This design was run with a modified .lib file in place of the original IHP SG13G2 PDK's. Gate delays, capacitances and power were changed (see the excerpt below), so these are not the results of the original IHP SG13G2. The PDK's .lef, .gds and wire RC files are unchanged.

## src/rtl/uart_sample_scheduler_if.sv

```systemverilog
// Byte handshake between uart_sample_scheduler (master) and uart_tx (slave).
interface uart_sample_scheduler_if;
   logic       tx_start;
   logic [7:0] tx_data;
   logic       tx_busy;

   modport master (output tx_start, output tx_data, input tx_busy);
   modport slave  (input tx_start, input tx_data, output tx_busy);
endinterface

```

## src/rtl/uart_sample_scheduler.sv

```systemverilog
// Captures NCH samples every DECIM-th sample_clk rise and streams 'C','H','0'+ch,MSB,LSB records to uart_tx.
// Optional: UART_FRAME_CHECKSUM_EN appends an XOR checksum byte to every record.
module uart_sample_scheduler #(
   parameter int unsigned W     = 16,
   parameter int unsigned NCH   = 4,
   parameter int unsigned DECIM = 32
) (
   input  logic                           clk,
   input  logic                           rst_n,
   input  logic                           sample_clk,
   input  logic                           enable,
   input  logic [W-1:0]                   sample_in0,
   input  logic [W-1:0]                   sample_in1,
   input  logic [W-1:0]                   sample_in2,
   input  logic [W-1:0]                   sample_in3,
   uart_sample_scheduler_if.master        tx,
   output logic                           frame_active,
   output logic [7:0]                     overrun_count,
   output logic                           frame_toggle
);

   generate
      if (W != 16) begin : g_bad_w
         $error("uart_sample_scheduler: W must be 16");
      end
      if (NCH < 1 || NCH > 4) begin : g_bad_nch
         $error("uart_sample_scheduler: NCH must be 1..4");
      end
      if (DECIM < 1 || DECIM > 255) begin : g_bad_decim
         $error("uart_sample_scheduler: DECIM must be 1..255");
      end
   endgenerate

`ifdef UART_FRAME_CHECKSUM_EN
   localparam logic [2:0] LAST_BYTE = 3'd5;
`else
   localparam logic [2:0] LAST_BYTE = 3'd4;
`endif
   localparam logic [7:0] DECIM_LAST = 8'(DECIM - 1);
   localparam logic [1:0] CH_LAST    = 2'(NCH - 1);

   typedef enum logic [2:0] {IDLE, LOAD, START, WAIT_BUSY, WAIT_IDLE} state_t;

   state_t       state;
   logic         sample_clk_q;
   logic [7:0]   decim_cnt;
   logic [W-1:0] snap [4];
   logic [W-1:0] samples [4];
   logic [1:0]   ch;
   logic [2:0]   byte_idx;
   logic [1:0]   to_cnt;
   logic         rise;
   logic         capture;
   logic [7:0]   hdr_ch;
   logic [W-1:0] cur;
   logic [7:0]   csum;
   logic [7:0]   next_byte;

   assign samples[0] = sample_in0;
   assign samples[1] = sample_in1;
   assign samples[2] = sample_in2;
   assign samples[3] = sample_in3;

   assign rise    = sample_clk & ~sample_clk_q;
   assign capture = enable & rise & (decim_cnt == DECIM_LAST);

   always_comb begin
      hdr_ch    = 8'h30 + {6'd0, ch};
      cur       = snap[ch];
      csum      = 8'h43 ^ 8'h48 ^ hdr_ch ^ cur[15:8] ^ cur[7:0];
      next_byte = '0;
      case (byte_idx)
         3'd0:    next_byte = 8'h43;
         3'd1:    next_byte = 8'h48;
         3'd2:    next_byte = hdr_ch;
         3'd3:    next_byte = cur[15:8];
         3'd4:    next_byte = cur[7:0];
         default: next_byte = csum;
      endcase
   end

   always_ff @(posedge clk or negedge rst_n) begin
      if (!rst_n) begin
         state         <= IDLE;
         sample_clk_q  <= 1'b0;
         decim_cnt     <= '0;
         ch            <= '0;
         byte_idx      <= '0;
         to_cnt        <= '0;
         tx.tx_start   <= 1'b0;
         tx.tx_data    <= '0;
         frame_active  <= 1'b0;
         overrun_count <= '0;
         frame_toggle  <= 1'b0;
         for (int unsigned i = 0; i < 4; i++) snap[i] <= '0;
      end else begin
         sample_clk_q <= sample_clk;
         tx.tx_start  <= 1'b0;

         if (!enable)
            decim_cnt <= '0;
         else if (rise)
            decim_cnt <= (decim_cnt == DECIM_LAST) ? '0 : decim_cnt + 8'd1;

         // A capture point while any frame is still in flight (including its final cycle) is dropped.
         if (capture && state != IDLE && overrun_count != 8'hFF)
            overrun_count <= overrun_count + 8'd1;

         case (state)
            IDLE: begin
               if (capture) begin
                  for (int unsigned i = 0; i < NCH; i++) snap[i] <= samples[i];
                  ch           <= '0;
                  byte_idx     <= '0;
                  frame_active <= 1'b1;
                  state        <= LOAD;
               end
            end
            LOAD: begin
               tx.tx_data <= next_byte;
               state      <= START;
            end
            START: begin
               if (!tx.tx_busy) begin
                  tx.tx_start <= 1'b1;
                  to_cnt      <= '0;
                  state       <= WAIT_BUSY;
               end
            end
            WAIT_BUSY: begin
               if (tx.tx_busy || to_cnt == 2'd3)
                  state <= WAIT_IDLE;
               else
                  to_cnt <= to_cnt + 2'd1;
            end
            WAIT_IDLE: begin
               if (!tx.tx_busy) begin
                  if (byte_idx == LAST_BYTE) begin
                     byte_idx <= '0;
                     if (ch == CH_LAST) begin
                        frame_active <= 1'b0;
                        frame_toggle <= ~frame_toggle;
                        state        <= IDLE;
                     end else begin
                        ch    <= ch + 2'd1;
                        state <= LOAD;
                     end
                  end else begin
                     byte_idx <= byte_idx + 3'd1;
                     state    <= LOAD;
                  end
               end
            end
            default: state <= IDLE;
         endcase
      end
   end

endmodule

```

## src/flat_wrapper.sv

```systemverilog
// flat-port wrapper written by rule: the top's interface ports become plain ports
module uart_sample_scheduler_flat 
#(
   parameter int unsigned W     = 16,
   parameter int unsigned NCH   = 4,
   parameter int unsigned DECIM = 32
)
  (clk, rst_n, sample_clk, enable, sample_in0, sample_in1, sample_in2, sample_in3, frame_active, overrun_count, frame_toggle, tx_tx_start, tx_tx_data, tx_tx_busy);
  uart_sample_scheduler_if tx_i ();
  input  logic clk;
  input  logic rst_n;
  input  logic sample_clk;
  input  logic enable;
  input  logic [W-1:0] sample_in0;
  input  logic [W-1:0] sample_in1;
  input  logic [W-1:0] sample_in2;
  input  logic [W-1:0] sample_in3;
  output logic frame_active;
  output logic [7:0] overrun_count;
  output logic frame_toggle;
  output wire logic [$bits(tx_i.tx_start)-1:0] tx_tx_start;
  output wire logic [$bits(tx_i.tx_data)-1:0] tx_tx_data;
  input wire logic [$bits(tx_i.tx_busy)-1:0] tx_tx_busy;
  assign tx_tx_start = tx_i.tx_start;
  assign tx_tx_data = tx_i.tx_data;
  assign tx_i.tx_busy = tx_tx_busy;
  uart_sample_scheduler #(.W(W), .NCH(NCH), .DECIM(DECIM)) u_core (.clk(clk), .rst_n(rst_n), .sample_clk(sample_clk), .enable(enable), .sample_in0(sample_in0), .sample_in1(sample_in1), .sample_in2(sample_in2), .sample_in3(sample_in3), .tx(tx_i), .frame_active(frame_active), .overrun_count(overrun_count), .frame_toggle(frame_toggle));
endmodule
```

## config.mk

```make
export PLATFORM = ihp-sg13g2
export DESIGN_NAME = uart_sample_scheduler_flat
export DESIGN_NICKNAME = d
export VERILOG_FILES = /design/src/rtl/uart_sample_scheduler_if.sv /design/src/rtl/uart_sample_scheduler.sv /design/src/flat_wrapper.sv
export SDC_FILE = /design/constraint.sdc
export NUM_CORES = 1
export LEC_CHECK = 0
export BUFFER_PORTS_ARGS = -buffer_cell sg13g2_buf_2
export CAP_MARGIN = 20
export CORE_ASPECT_RATIO = 1.75
export CORE_MARGIN = 20
export CORE_UTILIZATION = 34
export DETAILED_ROUTE_END_ITERATION = 8
export GPL_ROUTABILITY_DRIVEN = 1
export LIB_FILES = /design/modified/sg13g2_stdcell_typ_1p20V_25C.lib
export PLACE_DENSITY = 0.64
export REMOVE_ABC_BUFFERS = 1
export SLEW_MARGIN = 20
export SYNTH_ARGS = -nofsm -noshare
export SYNTH_HDL_FRONTEND = slang
export SYNTH_SLANG_ARGS = --single-unit
```

## constraint.sdc

```tcl
create_clock -name clk -period 1.88 [get_ports clk]
set_clock_uncertainty 0.05 [all_clocks]
set_input_delay 0.094 -clock clk [delete_from_list [all_inputs] [get_ports clk]]
set_output_delay 0.094 -clock clk [all_outputs]
set_load 0.05 [all_outputs]
```

## ihp-sg13g2_excerpts/config.mk

```make
# Some lines of ihp-sg13g2/config.mk
# A value set with ?= is a default, which the design's own settings replace.
export DONT_USE_CELLS += \
sg13g2_lgcp_1 \
sg13g2_sighold \
sg13g2_slgcp_1 \
sg13g2_dfrbp_2
export IO_PLACER_V ?= Metal2
export IO_PLACER_H ?= Metal3
export MIN_ROUTING_LAYER    ?= Metal2
export MAX_ROUTING_LAYER    ?= Metal5
```

## ihp-sg13g2_excerpts/tech.lef

```lef
# Some lines of ihp-sg13g2/lef/sg13g2_tech.lef
LAYER Metal2
  TYPE ROUTING ;
  DIRECTION VERTICAL ;
  PITCH 0.48 ;
  WIDTH 0.20 ;
END Metal2
LAYER Metal3
  TYPE ROUTING ;
  DIRECTION HORIZONTAL ;
  PITCH 0.42 ;
  WIDTH 0.20 ;
END Metal3
LAYER Metal4
  TYPE ROUTING ;
  DIRECTION VERTICAL ;
  PITCH 0.48 ;
  WIDTH 0.20 ;
END Metal4
LAYER Metal5
  TYPE ROUTING ;
  DIRECTION HORIZONTAL ;
  PITCH 0.42 ;
  WIDTH 0.20 ;
END Metal5
# Some lines of ihp-sg13g2/lef/sg13g2_stdcell.lef
SITE CoreSite
  CLASS CORE ;
  SIZE 0.48 BY 3.78 ;
END CoreSite
```

## ihp-sg13g2_excerpts/setRC.tcl

```tcl
# Some lines of ihp-sg13g2/setRC.tcl
# Resistance in kohm and capacitance in pF, per um of wire. Final timing uses extracted values instead.
set_layer_rc -layer Metal2 -resistance 2.53519E-03 -capacitance 1.69121E-04
set_layer_rc -layer Metal3 -resistance 1.54329E-03 -capacitance 1.82832E-04
set_layer_rc -layer Metal4 -resistance 6.31424E-04 -capacitance 1.66454E-04
set_layer_rc -layer Metal5 -resistance 6.84051E-04 -capacitance 8.57431E-05
set_wire_rc -signal -resistance 2.07259E-03 -capacitance 1.73072E-04
set_wire_rc -clock -resistance 2.48603E-03 -capacitance 1.44812E-04
```

## ihp-sg13g2_excerpts/modified/cells.lib

```liberty
/* Modified .lib (not the original IHP SG13G2 values) */
/* An excerpt, not the whole library; the values are the modified ones that the flow read. It holds,
   for a selection of cell families, the type with the most total area after synthesis (run 1). It
   also covers part of the worst setup path after layout (run 1). Some of that path's arcs have
   their delay table, with only the index points near the path's slews and loads. Where several
   tables fit an arc's edges, the slowest sets its delay; tables that set no delay on this path are
   left out. Further tables are examples, with their first few index points only. Other cells,
   attributes and tables are omitted. */
/* /design/modified/sg13g2_stdcell_typ_1p20V_25C.lib (modified) */
library (sg13g2_stdcell_typ_1p20V_25C) {
  delay_model : table_lookup;
  capacitive_load_unit (1,pf);
  leakage_power_unit : "1pW";
  time_unit : "1ns";
  voltage_unit : "1V";
  input_threshold_pct_fall : 50;
  input_threshold_pct_rise : 50;
  nom_voltage : 1.2;
  output_threshold_pct_fall : 50;
  output_threshold_pct_rise : 50;
  slew_lower_threshold_pct_fall : 20;
  slew_lower_threshold_pct_rise : 20;
  slew_upper_threshold_pct_fall : 80;
  slew_upper_threshold_pct_rise : 80;
  power_lut_template (POWER_7x7ds1) {
    variable_1 : input_transition_time;
    variable_2 : total_output_net_capacitance;
  }
  lu_table_template (TIMING_DELAY_7x7ds1) {
    variable_1 : input_net_transition;
    variable_2 : total_output_net_capacitance;
  }
  power_lut_template (passive_POWER_7x1ds1) {
    variable_1 : input_transition_time;
  }
  cell (sg13g2_a21o_1) {
    area : 12.7008;
    cell_leakage_power : 286.516;
    pin (X) {
      direction : "output";
      function : "((A1*A2)+B1)";
      max_capacitance : 0.3;
      timing () {
        related_pin : "A1";
        timing_sense : positive_unate;
        timing_type : combinational;
        cell_rise (TIMING_DELAY_7x7ds1) {
          index_1 ("0.0186, 0.0966");
          index_2 ("0.001, 0.0234");
          values ( \
            "0.0985378, 0.184781", \
            "0.142304, 0.2287" \
          );
        }
      }
    }
    pin (A1) {
      direction : "input";
      capacitance : 0.00228277;
    }
    pin (A2) {
      direction : "input";
      capacitance : 0.00235817;
    }
    pin (B1) {
      direction : "input";
      capacitance : 0.00221057;
    }
  }
  cell (sg13g2_and2_1) {
    area : 9.072;
    cell_leakage_power : 143.114;
    pin (X) {
      direction : "output";
      function : "(A*B)";
      max_capacitance : 0.3;
      timing () {
        related_pin : "A";
        timing_sense : positive_unate;
        timing_type : combinational;
        cell_rise (TIMING_DELAY_7x7ds1) {
          index_1 ("0.0186, 0.0966");
          index_2 ("0.001, 0.0234");
          values ( \
            "0.108065, 0.220184", \
            "0.160534, 0.274239" \
          );
        }
      }
    }
    pin (A) {
      direction : "input";
      capacitance : 0.00274596;
    }
    pin (B) {
      direction : "input";
      capacitance : 0.00273901;
    }
  }
  cell (sg13g2_buf_1) {
    area : 7.2576;
    cell_leakage_power : 124.658;
    pin (X) {
      direction : "output";
      function : "A";
      max_capacitance : 0.3;
    }
    pin (A) {
      direction : "input";
      capacitance : 0.00251236;
    }
  }
  cell (sg13g2_buf_2) {
    area : 9.072;
    pin (X) {
      direction : "output";
      function : "A";
      max_capacitance : 0.6;
      timing () {
        related_pin : "A";
        timing_sense : positive_unate;
        timing_type : combinational;
        cell_fall (TIMING_DELAY_7x7ds1) {
          index_1 ("0.0186, 0.0966");
          index_2 ("0.001, 0.0468, 0.078");
          values ( \
            "0.0824144, 0.165467, 0.212903", \
            "0.131394, 0.216201, 0.263752" \
          );
        }
      }
    }
    pin (A) {
      direction : "input";
      capacitance : 0.00290738;
    }
  }
  cell (sg13g2_dfrbpq_1) {
    area : 48.9888;
    cell_leakage_power : 1087.4;
    pin (Q) {
      direction : "output";
      function : "IQ";
      max_capacitance : 0.3;
      timing () {
        related_pin : "CLK";
        timing_sense : non_unate;
        timing_type : rising_edge;
        cell_rise (TIMING_DELAY_7x7ds1) {
          index_1 ("0.0186, 0.0966");
          index_2 ("0.001, 0.0234, 0.039");
          values ( \
            "0.162564, 0.230418, 0.275467", \
            "0.201638, 0.27009, 0.315259" \
          );
        }
      }
    }
    pin (CLK) {
      direction : "input";
      capacitance : 0.00265889;
      internal_power () {
        rise_power (passive_POWER_7x1ds1) {
          index_1 ("0.0186, 0.0966, 0.174");
          values ( \
            "0.0108259, 0.0104473, 0.0104732" \
          );
        }
      }
    }
    pin (D) {
      direction : "input";
      capacitance : 0.00136284;
    }
    pin (RESET_B) {
      direction : "input";
      capacitance : 0.00488319;
    }
    ff (IQ,IQN) {
      clear : "RESET_B'";
      clocked_on : "CLK";
      next_state : "D";
    }
  }
  cell (sg13g2_inv_1) {
    area : 5.4432;
    cell_leakage_power : 82.5342;
    pin (Y) {
      direction : "output";
      function : "!(A)";
      max_capacitance : 0.3;
      timing () {
        related_pin : "A";
        timing_sense : negative_unate;
        timing_type : combinational;
        cell_rise (TIMING_DELAY_7x7ds1) {
          index_1 ("0.0186, 0.0966, 0.174");
          index_2 ("0.001, 0.0234, 0.039");
          values ( \
            "0.0217986, 0.0899907, 0.135825", \
            "0.0422234, 0.135022, 0.182683", \
            "0.0524269, 0.170692, 0.223911" \
          );
        }
      }
    }
    pin (A) {
      direction : "input";
      capacitance : 0.00229396;
    }
  }
  cell (sg13g2_mux2_1) {
    area : 18.144;
    cell_leakage_power : 381.825;
    pin (X) {
      direction : "output";
      function : "(!S*A0)+(S*A1)";
      max_capacitance : 0.3;
      timing () {
        related_pin : "S";
        timing_sense : negative_unate;
        timing_type : combinational;
        when : "(A0 * !A1)";
        cell_rise (TIMING_DELAY_7x7ds1) {
          index_1 ("0.0186, 0.0966, 0.174, 0.3294");
          index_2 ("0.001, 0.0234");
          values ( \
            "0.119029, 0.190348", \
            "0.153329, 0.224755", \
            "0.17466, 0.24606", \
            "0.204937, 0.276403" \
          );
        }
      }
      internal_power () {
        related_pin : "S";
        rise_power (POWER_7x7ds1) {
          index_1 ("0.0186, 0.0966, 0.174");
          index_2 ("0.001, 0.0234");
          values ( \
            "0.0121629, 0.0126729", \
            "0.0120405, 0.0125246", \
            "0.0119987, 0.0123879" \
          );
        }
      }
    }
    pin (A0) {
      direction : "input";
      capacitance : 0.00322544;
    }
    pin (A1) {
      direction : "input";
      capacitance : 0.00334615;
    }
    pin (S) {
      direction : "input";
      capacitance : 0.00585836;
    }
  }
  cell (sg13g2_nand2_1) {
    area : 7.2576;
    pin (Y) {
      direction : "output";
      function : "!(A*B)";
      max_capacitance : 0.3;
      timing () {
        related_pin : "B";
        timing_sense : negative_unate;
        timing_type : combinational;
        cell_fall (TIMING_DELAY_7x7ds1) {
          index_1 ("0.0966, 0.174, 0.3294, 0.6408");
          index_2 ("0.001, 0.0234");
          values ( \
            "0.0680516, 0.188168", \
            "0.0843272, 0.223849", \
            "0.10526, 0.282248", \
            "0.133066, 0.373116" \
          );
        }
      }
    }
    pin (A) {
      direction : "input";
      capacitance : 0.00317452;
    }
    pin (B) {
      direction : "input";
      capacitance : 0.00327593;
    }
  }
  cell (sg13g2_nand3_1) {
    area : 9.072;
    cell_leakage_power : 190.063;
    pin (Y) {
      direction : "output";
      function : "!(A*B*C)";
      max_capacitance : 0.3;
    }
    pin (A) {
      direction : "input";
      capacitance : 0.00316775;
    }
    pin (B) {
      direction : "input";
      capacitance : 0.00331044;
    }
    pin (C) {
      direction : "input";
      capacitance : 0.00327709;
    }
  }
  cell (sg13g2_nand3b_1) {
    area : 12.7008;
    pin (Y) {
      direction : "output";
      function : "!(!A_N*B*C)";
      max_capacitance : 0.3;
      timing () {
        related_pin : "C";
        timing_sense : negative_unate;
        timing_type : combinational;
        cell_fall (TIMING_DELAY_7x7ds1) {
          index_1 ("0.0186, 0.0966, 0.174");
          index_2 ("0.001, 0.0234, 0.039");
          values ( \
            "0.0686676, 0.223795, 0.33006", \
            "0.0971527, 0.258724, 0.365559", \
            "0.1162, 0.288452, 0.396678" \
          );
        }
      }
    }
    pin (A_N) {
      direction : "input";
      capacitance : 0.00244482;
    }
    pin (B) {
      direction : "input";
      capacitance : 0.0032704;
    }
    pin (C) {
      direction : "input";
      capacitance : 0.00328882;
    }
  }
  cell (sg13g2_nor2_1) {
    area : 7.2576;
    cell_leakage_power : 187.407;
    pin (Y) {
      direction : "output";
      function : "!(A+B)";
      max_capacitance : 0.3;
      internal_power () {
        related_pin : "B";
        rise_power (POWER_7x7ds1) {
          index_1 ("0.0186, 0.0966, 0.174");
          index_2 ("0.001, 0.0234");
          values ( \
            "0.0025335, 0.00300736", \
            "0.00243888, 0.00272008", \
            "0.00261365, 0.00269499" \
          );
        }
      }
    }
    pin (A) {
      direction : "input";
      capacitance : 0.00249336;
    }
    pin (B) {
      direction : "input";
      capacitance : 0.00239363;
    }
  }
  cell (sg13g2_nor4_2) {
    area : 21.7728;
    pin (Y) {
      direction : "output";
      function : "!(A+B+C+D)";
      max_capacitance : 0.6;
      timing () {
        related_pin : "B";
        timing_sense : negative_unate;
        timing_type : combinational;
        cell_rise (TIMING_DELAY_7x7ds1) {
          index_1 ("0.0186, 0.0966, 0.174");
          index_2 ("0.001, 0.0468");
          values ( \
            "0.126618, 0.453639", \
            "0.156809, 0.485411", \
            "0.176458, 0.510679" \
          );
        }
      }
    }
    pin (A) {
      direction : "input";
      capacitance : 0.00472228;
    }
    pin (B) {
      direction : "input";
      capacitance : 0.00468807;
    }
    pin (C) {
      direction : "input";
      capacitance : 0.00465109;
    }
    pin (D) {
      direction : "input";
      capacitance : 0.00453786;
    }
  }
  cell (sg13g2_o21ai_1) {
    area : 9.072;
    cell_leakage_power : 236.817;
    pin (Y) {
      direction : "output";
      function : "!((A1+A2)*B1)";
      max_capacitance : 0.3;
      timing () {
        related_pin : "A1";
        timing_sense : negative_unate;
        timing_type : combinational;
        cell_rise (TIMING_DELAY_7x7ds1) {
          index_1 ("0.0186, 0.0966");
          index_2 ("0.001, 0.0234, 0.039");
          values ( \
            "0.0909044, 0.304133, 0.450138", \
            "0.129674, 0.348204, 0.494594" \
          );
        }
      }
    }
    pin (A1) {
      direction : "input";
      capacitance : 0.00300068;
    }
    pin (A2) {
      direction : "input";
      capacitance : 0.00297313;
    }
    pin (B1) {
      direction : "input";
      capacitance : 0.00285657;
    }
  }
  cell (sg13g2_or3_1) {
    area : 12.7008;
    cell_leakage_power : 184.104;
    pin (X) {
      direction : "output";
      function : "(A+B+C)";
      max_capacitance : 0.3;
      timing () {
        related_pin : "A";
        timing_sense : positive_unate;
        timing_type : combinational;
        cell_rise (TIMING_DELAY_7x7ds1) {
          index_1 ("0.0186, 0.0966, 0.174");
          index_2 ("0.001, 0.0234");
          values ( \
            "0.107809, 0.220769", \
            "0.176088, 0.289707", \
            "0.222509, 0.337951" \
          );
        }
      }
    }
    pin (A) {
      direction : "input";
      capacitance : 0.00236075;
    }
    pin (B) {
      direction : "input";
      capacitance : 0.00230014;
    }
    pin (C) {
      direction : "input";
      capacitance : 0.0021868;
    }
  }
  cell (sg13g2_xnor2_1) {
    area : 14.5152;
    cell_leakage_power : 399.272;
    pin (Y) {
      direction : "output";
      function : "!(A^B)";
      max_capacitance : 0.3;
      timing () {
        related_pin : "A";
        timing_sense : non_unate;
        timing_type : combinational;
        cell_rise (TIMING_DELAY_7x7ds1) {
          index_1 ("0.0186, 0.0966");
          index_2 ("0.001, 0.0234");
          values ( \
            "0.0756106, 0.259117", \
            "0.113894, 0.30383" \
          );
        }
      }
    }
    pin (A) {
      direction : "input";
      capacitance : 0.00466609;
    }
    pin (B) {
      direction : "input";
      capacitance : 0.0042233;
    }
  }
}
```

Results with the modified .lib:
[Use of the excerpt's cells after synthesis (run 1)]
Instances and area
  dfrbpq_1: number 102, area 4996.9 um^2
  mux2_1: number 73, area 1324.5 um^2
  nor2_1: number 28, area 203.2 um^2
  a21o_1: number 11, area 139.7 um^2
  xnor2_1: number 9, area 130.6 um^2
  nand3_1: number 13, area 117.9 um^2
  nand2_1: number 14, area 101.6 um^2
  and2_1: number 10, area 90.7 um^2
  buf_1: number 12, area 87.1 um^2
  buf_2: number 9, area 81.6 um^2
  inv_1: number 14, area 76.2 um^2
  o21ai_1: number 6, area 54.4 um^2
  nand3b_1: number 3, area 38.1 um^2
  or3_1: number 2, area 25.4 um^2
  nor4_2: number 1, area 21.8 um^2
  other types (14): number 86, area 1333.5 um^2
  total: number 393, area 8823.3 um^2

[Cell delays on the worst setup path of the routed design (run 1)]
Loads are pin plus wire capacitance. Wire resistance can move a delay away from a plain table lookup.
Start of the path
  path type: reg2reg
  launch clock arrival: 0.4292 ns
Arcs
  dfrbpq_1: arc CLK->Q, edge in and out rise->rise, input wire delay 0.0000 ns, slew at the input 0.0449 ns, fanout 3, load capacitance 0.0140 pF, cell delay 0.2150 ns
  nand3b_1: arc C->Y, edge in and out rise->fall, input wire delay 0.0000 ns, slew at the input 0.0678 ns, fanout 2, load capacitance 0.0120 pF, cell delay 0.1649 ns
  nor4_2: arc B->Y, edge in and out fall->rise, input wire delay 0.0002 ns, slew at the input 0.1400 ns, fanout 4, load capacitance 0.0250 pF, cell delay 0.3413 ns
  nand2_1: arc B->Y, edge in and out rise->fall, input wire delay 0.0007 ns, slew at the input 0.3130 ns, fanout 3, load capacitance 0.0204 pF, cell delay 0.2529 ns
  buf_4: arc A->X, edge in and out fall->fall, input wire delay 0.0001 ns, slew at the input 0.1948 ns, fanout 6, load capacitance 0.0362 pF, cell delay 0.2090 ns
  buf_2: arc A->X, edge in and out fall->fall, input wire delay 0.0007 ns, slew at the input 0.0628 ns, fanout 8, load capacitance 0.0582 pF, cell delay 0.2109 ns
  mux2_1: arc S->X, edge in and out fall->rise, input wire delay 0.0004 ns, slew at the input 0.1321 ns, fanout 1, load capacitance 0.0075 pF, cell delay 0.1837 ns
End of the path
  arrival time: 2.0093 ns
  required time: 2.1480 ns
  slack: 0.1388 ns

Results with the modified .lib:
==> impl_metrics.ini, run 1 <==
[power]
swShare_pct = 16.8
p_leak_nw = 1720
p_clk_share_pct = 41.0
power_switching_mw = 1.14
p_comb_share_pct = 13.2
power_frac_seq_pct = 45.8
peakVddDrop_mv = 13.2
power_density_nw_per_um2 = 577
p_int_mw = 5.66

[routing]
drt_iter0_markers = 159
drtAntennaViolNets = 0
drt-total-wl_um = 17000
vias = 3569
drc = 0
via_per_inst = 5.96
wl_per_cell_um = 28.4
dr.pass1.iters = 4

[sta]
hold_violations = 0
worst_pin_slew_ps = 457
drv_fanout = 1
setup-violations-final = 0
post-route-min-period_ps = 1740
slew_headroom_pct = 81.8
rsz0062_at_grt = true
layout_setup_ws_ps = 139
drv_slew = 0
fmax_ghz = 0.574
setup-tns-final_ps = 0
period_share_pct = 92.6

[layout]
drive_gt1_share_pct = 22.2
final_cell_mix = 102 x buf_2, 102 x dfrbpq_1, 73 x mux2_1
nNetsFinal = 660
area_growth_pct = 33.5
num_antenna_cells = 0
fillers = 1409

[synthesis]
ys_seq_area_share_pct = 56.6
yosysWarnings = 1
netlist_instances = 393
yosysUniqueCellTypes = 29
ys_seq_elements = 102
synth_top_area_cell = dfrbpq_1
synthFlopType = dfrbpq_1
postSynthAreaPerCell_sq_um = 22.5
netlist_area_sq_um = 8820
ys_top_cells_by_area = dfrbpq_1 57%, mux2_1 15%, mux4_1 6.5%
synth_top_area_share_pct = 56.6

[run_status]
status = complete, but fails checks
violations = fanout limit

[clock_network]
clock-root-buffer = buf_8
cts_made_buffers = 17
clock_latency_ps = 440
htreeDepth = 4
cts_tree = built
clk_pin_slew_ps = 40
cts.sinks = 102
cts_buffer_depth = 2

[floorplanning]
n_tap_cell = 0
die-area_sq_um = 40900
pin_count = 88
rows = 55
design.core.area_sq_um = 25200
die_y_um = 253
initial_core_util_pct = 34.9
dieWidth_um = 162

[global_route]
track_usage_pct = 5.66
use_metal4_pct = 0
grt_pass1_vias = 3831
grt_use_metal3_pct = 8.40
grt_max_degree = 17
grt-ovfl-total = 0
grt_first_pass_wirelength_um = 26200
grt_busiest_layer = Metal2
antenna_found_initial = 0
metal2_usage_pct = 15.0

[worst_setup_path]
path_buf_inv = 2
crit_family = simple AND/OR/NAND/NOR gates
critPathKind = reg -> reg
path_cells = nand3b_1 > nor4_2 > nand2_1 > buf_4 > buf_2 > mux2_1
worstPathRequired_ps = 2150
critical-path-max-stage-delay_ps = 340
cp.arrival_ps = 2010
critPathMaxFanout = 8
start_kind = flip-flop
setup.worst_path.end_class = flip-flop
slowest_stage = nor4_2

[run]
drv_cap = 0

[placed_design]
pre_cts_ws_ps = 40.6
dp.final_hpwl_um = 13000
io_buffers = 87
gp_congestion = 0.535

[worst_hold_path]
hp-class = in -> reg
[cell usage after synthesis (8+ instances only)]
| cell type | count |
|---|---|
| nand3_1 | 13 |
| mux2_1 | 73 |
| nand2b_1 | 8 |
| dfrbpq_1 | 102 |
| and2_1 | 10 |
| buf_1 | 12 |
| inv_1 | 14 |
| a21o_1 | 11 |
| xnor2_1 | 9 |
| nor3_1 | 13 |
| buf_2 | 9 |
| a21oi_1 | 15 |
| nor2_1 | 28 |
| nand2_1 | 14 |
| mux4_1 | 15 |
[registers in the layout (all words and copies together), names as in the netlist]
signal and flops:
u_core.byte_idx 3, u_core.frame_active 1, u_core.to_cnt 2, u_core.decim_cnt 8, u_core.sample_clk_q 1, u_core.state 3, u_core.snap 64, u_core.frame_toggle 1
u_core.tx.tx_start 1, u_core.overrun_count 8, u_core.tx.tx_data 8, u_core.ch 2
[path summary, 6_finish.rpt]
check,from,to,slack [ps],cells past startpoint
max reg2reg,u_core.decim_cnt[3],u_core.snap[0],140,6
max in group asynchronous,rst_n,u_core.snap[33],1170,3
min reg2reg,u_core.overrun_count[3],u_core.overrun_count[3],270,1
max,u_core.decim_cnt[3],u_core.snap[0],140,6
min,enable,u_core.decim_cnt[6],70,3
min in group asynchronous,rst_n,u_core.snap[27],80,2
[metal layers]
metal / part of all wire, % / routed length, um
Metal5: 0 / 0
Metal2: 56 / 9430
Metal4: 1.8 / 299
Metal3: 43 / 7250
[cells by family after synthesis]
family                    share of synthesized area, %
and+or+nand+nor                                   11.9
DFF                                               56.6
muxes                                             21.5
buffers and inverters                             3.58
AOI/OAI and AO/OA                                 4.28
xor gates and xnor gates                          2.14
[area by class of cell]
type | instances | area, sq um | area share (%)
clock buffer | 27 | 840 | 7.13
inverter | 14 | 76.2 | 0.647
multi-input combinational | 253 | 3520 | 29.9
sequential | 102 | 5000 | 42.4
timing repair buffer | 203 | 2350 | 19.9
[repair_timing]
action                     CTS  global route
gates resized for setup      0             4
hold buffers                66             0
setup buffers                0             2
setup endpoints to repair    0            55
hold endpoints to repair    70             0
[power groups by stage]
stage	logic [mW]	registers [mW]	clock network (mW)
finish	0.897	3.11	2.79
detailed placement	0.773	3.15	0
global route	0.970	3.12	2.93
CTS	0.902	3.11	2.84
global placement	0.761	3.15	0
floorplan	0.367	3.24	0
[worst register-to-register path, delay by kind of cell, from the launching register on]
family | cells | stage delay, ps
AND/OR/NAND/NOR | 3 | 750
buffers and inverters | 2 | 420
flip-flops | 1 | 220
multiplexers | 1 | 180
[through the flow]
step	hold WS [ps]	std cells	instance area, sq um	util, %	total power, mW
after floorplan	77.5	369	8580	-	3.61
after global placement	186	504	9830	39.0	3.91
after detailed placement	185	504	9830	39.0	3.93
after CTS	35.0	597	11800	46.5	6.85
after global routing	36.2	599	11800	46.7	7.03
final	67.8	599	11800	46.7	6.80
Note: power is estimated with default switching activity, not from simulation.
==> run 2: changes to the inputs <==
--- a/config.mk
+++ b/config.mk
@@ -13,7 +13,7 @@
 export DETAILED_ROUTE_END_ITERATION = 8
 export GPL_ROUTABILITY_DRIVEN = 1
 export LIB_FILES = /design/modified/sg13g2_stdcell_typ_1p20V_25C.lib
-export PLACE_DENSITY = 0.64
+export PLACE_DENSITY = 0.66
 export REMOVE_ABC_BUFFERS = 1
 export SLEW_MARGIN = 20
 export SYNTH_ARGS = -nofsm -noshare
==> constraint.sdc (replaced) <==
create_clock -name clk -period 1.6 [get_ports clk]
set_clock_uncertainty 0.05 [all_clocks]
set_input_delay 0.08 -clock clk [delete_from_list [all_inputs] [get_ports clk]]
set_output_delay 0.08 -clock clk [all_outputs]
set_load 0.05 [all_outputs]
Results with the modified .lib:
==> impl_metrics.ini, run 2 (same netlist as run 1, synthesis figures left out) <==
[run_status]
status = complete, but fails checks
violations = fanout limit, setup timing

[worst_setup_path]
setup.worst_path.end_class = flip-flop
critPathKind = reg -> reg
slowest_stage = and4_2
critical-path-max-stage-delay_ps = 320
critPathMaxFanout = 5
cp.arrival_ps = 1900
worstPathRequired_ps = 1870
start_kind = flip-flop
path_cells = nand3b_1 > nor4_2 > buf_2 > and4_2 > nand4_1 > nor2b_1

[routing]
vias = 3666
drt-total-wl_um = 17500
drt_iter0_markers = 128
dr.pass1.iters = 4
route.metal4.wl_um = 253
via_per_inst = 5.87
drtAntennaViolNets = 0
wl_metal2_um = 10200
wl_per_cell_um = 28.0
wl_metal3_um = 7020
drc = 0

[sta]
post-route-min-period_ps = 1630
hold_slack_ps = 44.6
slew_headroom_pct = 84.9
drv_fanout = 1
setup-violations-final = 1
worst_pin_slew_ps = 377
layout_setup_ws_ps = -30.9
drv_slew = 0
fmax_ghz = 0.613
period_share_pct = 102
rsz0062_at_grt = true
hold_violations = 0
setup-tns-final_ps = -30.9

[global_route]
grt_first_pass_wirelength_um = 26700
grt-ovfl-total = 0
track_usage_pct = 5.77
antenna_found_initial = 0
grt_pass1_vias = 3883
grt_max_degree = 17

[clock_network]
clk_pin_slew_ps = 40
htreeDepth = 4
cts_buffer_depth = 2
cts_made_buffers = 17
clock_latency_ps = 440
cts.sinks = 102
clock-root-buffer = buf_8
cts_tree = built

[placed_design]
io_buffers = 87
place_inst = 520
dp.final_hpwl_um = 13100
pre_cts_ws_ps = -105
gp_congestion = 0.538
place_area_sq_um = 10000

[floorplanning]
pin_count = 88
dieWidth_um = 162
die_y_um = 253
n_tap_cell = 0
initial_core_util_pct = 34.9
die-area_sq_um = 40900
rows = 55
design.core.area_sq_um = 25200

[layout]
multiInputGateArea_sq_um = 3530
num_antenna_cells = 0
regMostFlops = u_core.snap
nNetsFinal = 686
drive_gt1_share_pct = 23.0
seq_area_sq_um = 5000
fillers = 1364
fin_cells = 625
final_cell_mix = 102 x buf_2, 101 x dfrbpq_1, 73 x mux2_1
stdcell_area_sq_um = 12300
area_growth_pct = 40.0
fin_util_pct = 48.9
largest_reg_flops = 64
final_common_cell = buf_2

[power]
p_leak_nw = 1670
peakVddDrop_mv = 6.31
power_density_nw_per_um2 = 649
power.total_mw = 8.02

[run]
drv_cap = 0

[worst_hold_path]
hp-class = in -> reg
## run 2: final timing paths
check / cells past startpoint / slack (ps) / startpoint / end
max: 6 / -30 / u_core.decim_cnt[5] / u_core.overrun_count[6]
min: 3 / 40 / enable / u_core.decim_cnt[6]
max reg2reg: 6 / -30 / u_core.decim_cnt[5] / u_core.overrun_count[6]
min reg2reg: 1 / 270 / u_core.overrun_count[3] / u_core.overrun_count[3]
max in group asynchronous: 4 / 440 / rst_n / u_core.snap[14]
min in group asynchronous: 3 / 500 / rst_n / u_core.byte_idx[0]
## run 2: power breakdown
part | total [mW] | switching, mW | internal [mW]
Combinational | 1.09 | 0.503 | 0.584
Clock | 3.28 | 0.767 | 2.51
Sequential | 3.65 | 0.0787 | 3.57
## run 2: layout make-up
type | instances | area share, %
Multi-Input combinational cell | 253 | 28.6
Clock buffer | 27 | 6.80
Sequential cell | 102 | 40.5
Inverter | 14 | 0.617
Timing Repair Buffer | 229 | 23.5
## run 2: metal layers
layer | global-route usage, % | vias up | part of all wire [%]
Metal3 | 8.13 | 47 | 40
Metal1 | - | 1960 | -
Metal2 | 15.7 | 1657 | 58
Metal5 | 0 | - | 0.0057
Metal4 | 0.0874 | 2 | 1.4
## run 2: worst max-delay path, delay by kind of cell, from the launching register on
kind,cells,cell delay [ps]
buffers and inverters,1,210
and+or+nand+nor,5,1060
DFF,1,190
## run 2: repair_timing
item | in CTS | in global routing
hold endpoints to repair | 71 | 0
hold buffers | 67 | 0
gates resized for setup | 2 | 25
pin swaps | 3 | 0
endpoints found under the setup margin | 49 | 62
cloned | 0 | 0
setup buffers | 2 | 9
==> run 3: changes to the inputs <==
--- a/config.mk
+++ b/config.mk
@@ -5,11 +5,13 @@
 export SDC_FILE = /design/constraint.sdc
 export NUM_CORES = 1
 export LEC_CHECK = 0
+export ABC_CLOCK_PERIOD_IN_PS = 1600
 export BUFFER_PORTS_ARGS = -buffer_cell sg13g2_buf_2
 export CAP_MARGIN = 20
 export CORE_ASPECT_RATIO = 1.75
 export CORE_MARGIN = 20
 export CORE_UTILIZATION = 34
+export CTS_BUF_LIST = sg13g2_buf_4 sg13g2_buf_8
 export DETAILED_ROUTE_END_ITERATION = 8
 export GPL_ROUTABILITY_DRIVEN = 1
 export LIB_FILES = /design/modified/sg13g2_stdcell_typ_1p20V_25C.lib
Results with the modified .lib:
==> impl_metrics.ini, run 3 (same netlist as run 1, synthesis figures left out) <==
[run_status]
status = complete, but fails checks
violations = fanout limit, setup timing

[worst_setup_path]
worst-path-stages = 7
slowest_stage = nor4_2
critPathMaxFanout = 8
critical-path-max-stage-delay_ps = 250
crit_end = u_core.snap[35]
reg2regPathDepth = 7
worstPathRequired_ps = 1770
crit_top_cell = buf_4
critPathKind = reg -> reg
crit_path_start = u_core.decim_cnt[7]
path_buf_inv = 3
setup.worst_path.end_class = flip-flop
path_cells = or2_1 > nor4_2 > nand2_1 > buf_4 > buf_4 > buf_4 > mux2_1
start_kind = flip-flop
crit_family = simple AND/OR/NAND/NOR gates
ff2ff_setup_slack_ps = -9
r2r-start = u_core.decim_cnt[7]
reg2reg_to = u_core.snap[35]
cp.arrival_ps = 1780

[layout]
seq_area_sq_um = 5000
area_growth_pct = 31.5
nNetsFinal = 676
fillers = 1426
final_common_cell = dfrbpq_1
fin_cells = 615
drive_gt1_share_pct = 21.6
largest_reg_flops = 64
regMostFlops = u_core.snap
multiInputGateArea_sq_um = 3530
num_antenna_cells = 0
final_cell_mix = 101 x dfrbpq_1, 95 x buf_2, 73 x mux2_1

[floorplanning]
die-area_sq_um = 40900
initial_core_util_pct = 34.9
pin_count = 88
dieWidth_um = 162
rows = 55
die_y_um = 253
design.core.area_sq_um = 25200
n_tap_cell = 0

[worst_hold_path]
hp-class = in -> reg
min_from = tx_tx_busy
holdPathStages = 3

[global_route]
grt_first_pass_wirelength_um = 26800
antenna_found_initial = 0
grt-ovfl-total = 0
track_usage_pct = 5.80
grt_max_degree = 17
grt_pass1_vias = 3867

[routing]
drc = 0
drt_iter0_markers = 130
wl_per_cell_um = 28.0
drtAntennaViolNets = 0
drt-total-wl_um = 17200
vias = 3667
via_per_inst = 5.96
dr.pass1.iters = 4

[placed_design]
dp.final_hpwl_um = 13100
place_inst = 520
gp_congestion = 0.538
io_buffers = 87
pre_cts_ws_ps = -105

[sta]
setup-violations-final = 3
period_share_pct = 101
drv_slew = 0
rsz0062_at_grt = true
fmax_ghz = 0.622
hold_violations = 0
worst_pin_slew_ps = 379
post-route-min-period_ps = 1610
layout_setup_ws_ps = -8.75
drv_fanout = 1
slew_headroom_pct = 84.9

[clock_network]
clk_pin_slew_ps = 50
clock-root-buffer = buf_8
cts_made_buffers = 17
cts.sinks = 102
cts_buffer_depth = 2
htreeDepth = 4
clock_latency_ps = 340
cts_tree = built

[run]
drv_cap = 0

[power]
peakVddDrop_mv = 6.36
p_leak_nw = 1730
power_density_nw_per_um2 = 567
-- run 3: per-layer routing --
layer,routed length [um],part of all wire [%],vias up,GRT usage (%)
Metal1,-,-,1940,-
Metal2,10100,58,1676,15.9
Metal3,6980,40,51,8.10
Metal4,186,1.1,0,0.0874
Metal5,0,0,-,0
-- run 3: worst min-delay path: cells and delay by family --
kind | cells | cell delay, ps
AO/OA/AOI/OAI | 1 | 100
buffers and inverters | 2 | 190
-- run 3: through the flow --
stage / power, mW / area, sq um / hold slack (ps) / TNS, ps / utilization, %
floorplan: 4.24 / 8580 / 63.5 / -114200 / -
CTS: 6.60 / 11600 / 2.45 / -635 / 45.8
global route: 6.79 / 11600 / 31.1 / -4640 / 46.0
finish: 6.58 / 11600 / 23.1 / -14.3 / 46.0
detailed placement: 4.64 / 10000 / 250 / -1840 / 39.7
global placement: 4.61 / 10000 / 249 / -124 / 39.7
-- run 3: worst min path at each step --
stage,endpoint
after global placement,u_core.to_cnt[1]
after global routing,u_core.state[2]
after detailed placement,u_core.snap[44]
after floorplan,u_core.sample_clk_q
final,u_core.state[2]
after CTS,u_core.state[2]
-- run 3: power by group --
part	switching (mW)	internal, mW	total, mW
sequential	0.0791	3.57	3.65
clock	0.637	1.21	1.84
combinational	0.504	0.580	1.08
total	1.22	5.36	6.58
-- run 3: area by class of cell --
cell class                      count  share of cell area, %
Clock buffer                       17                   3.46
Timing Repair Buffer              219                   21.9
Inverter                           14                  0.657
Sequential cell                   102                   43.1
Multi-Input combinational cell    253                   30.4
Clock inverter                     10                  0.469
-- run 3: what timing repair did --
action / CTS / global route
hold buffers: 65 / 0
endpoints found under the hold margin: 65 / 0
setup buffers: 2 / 2
pin swaps: 3 / 3
gates resized for setup: 2 / 8
setup endpoints to repair: 53 / 62
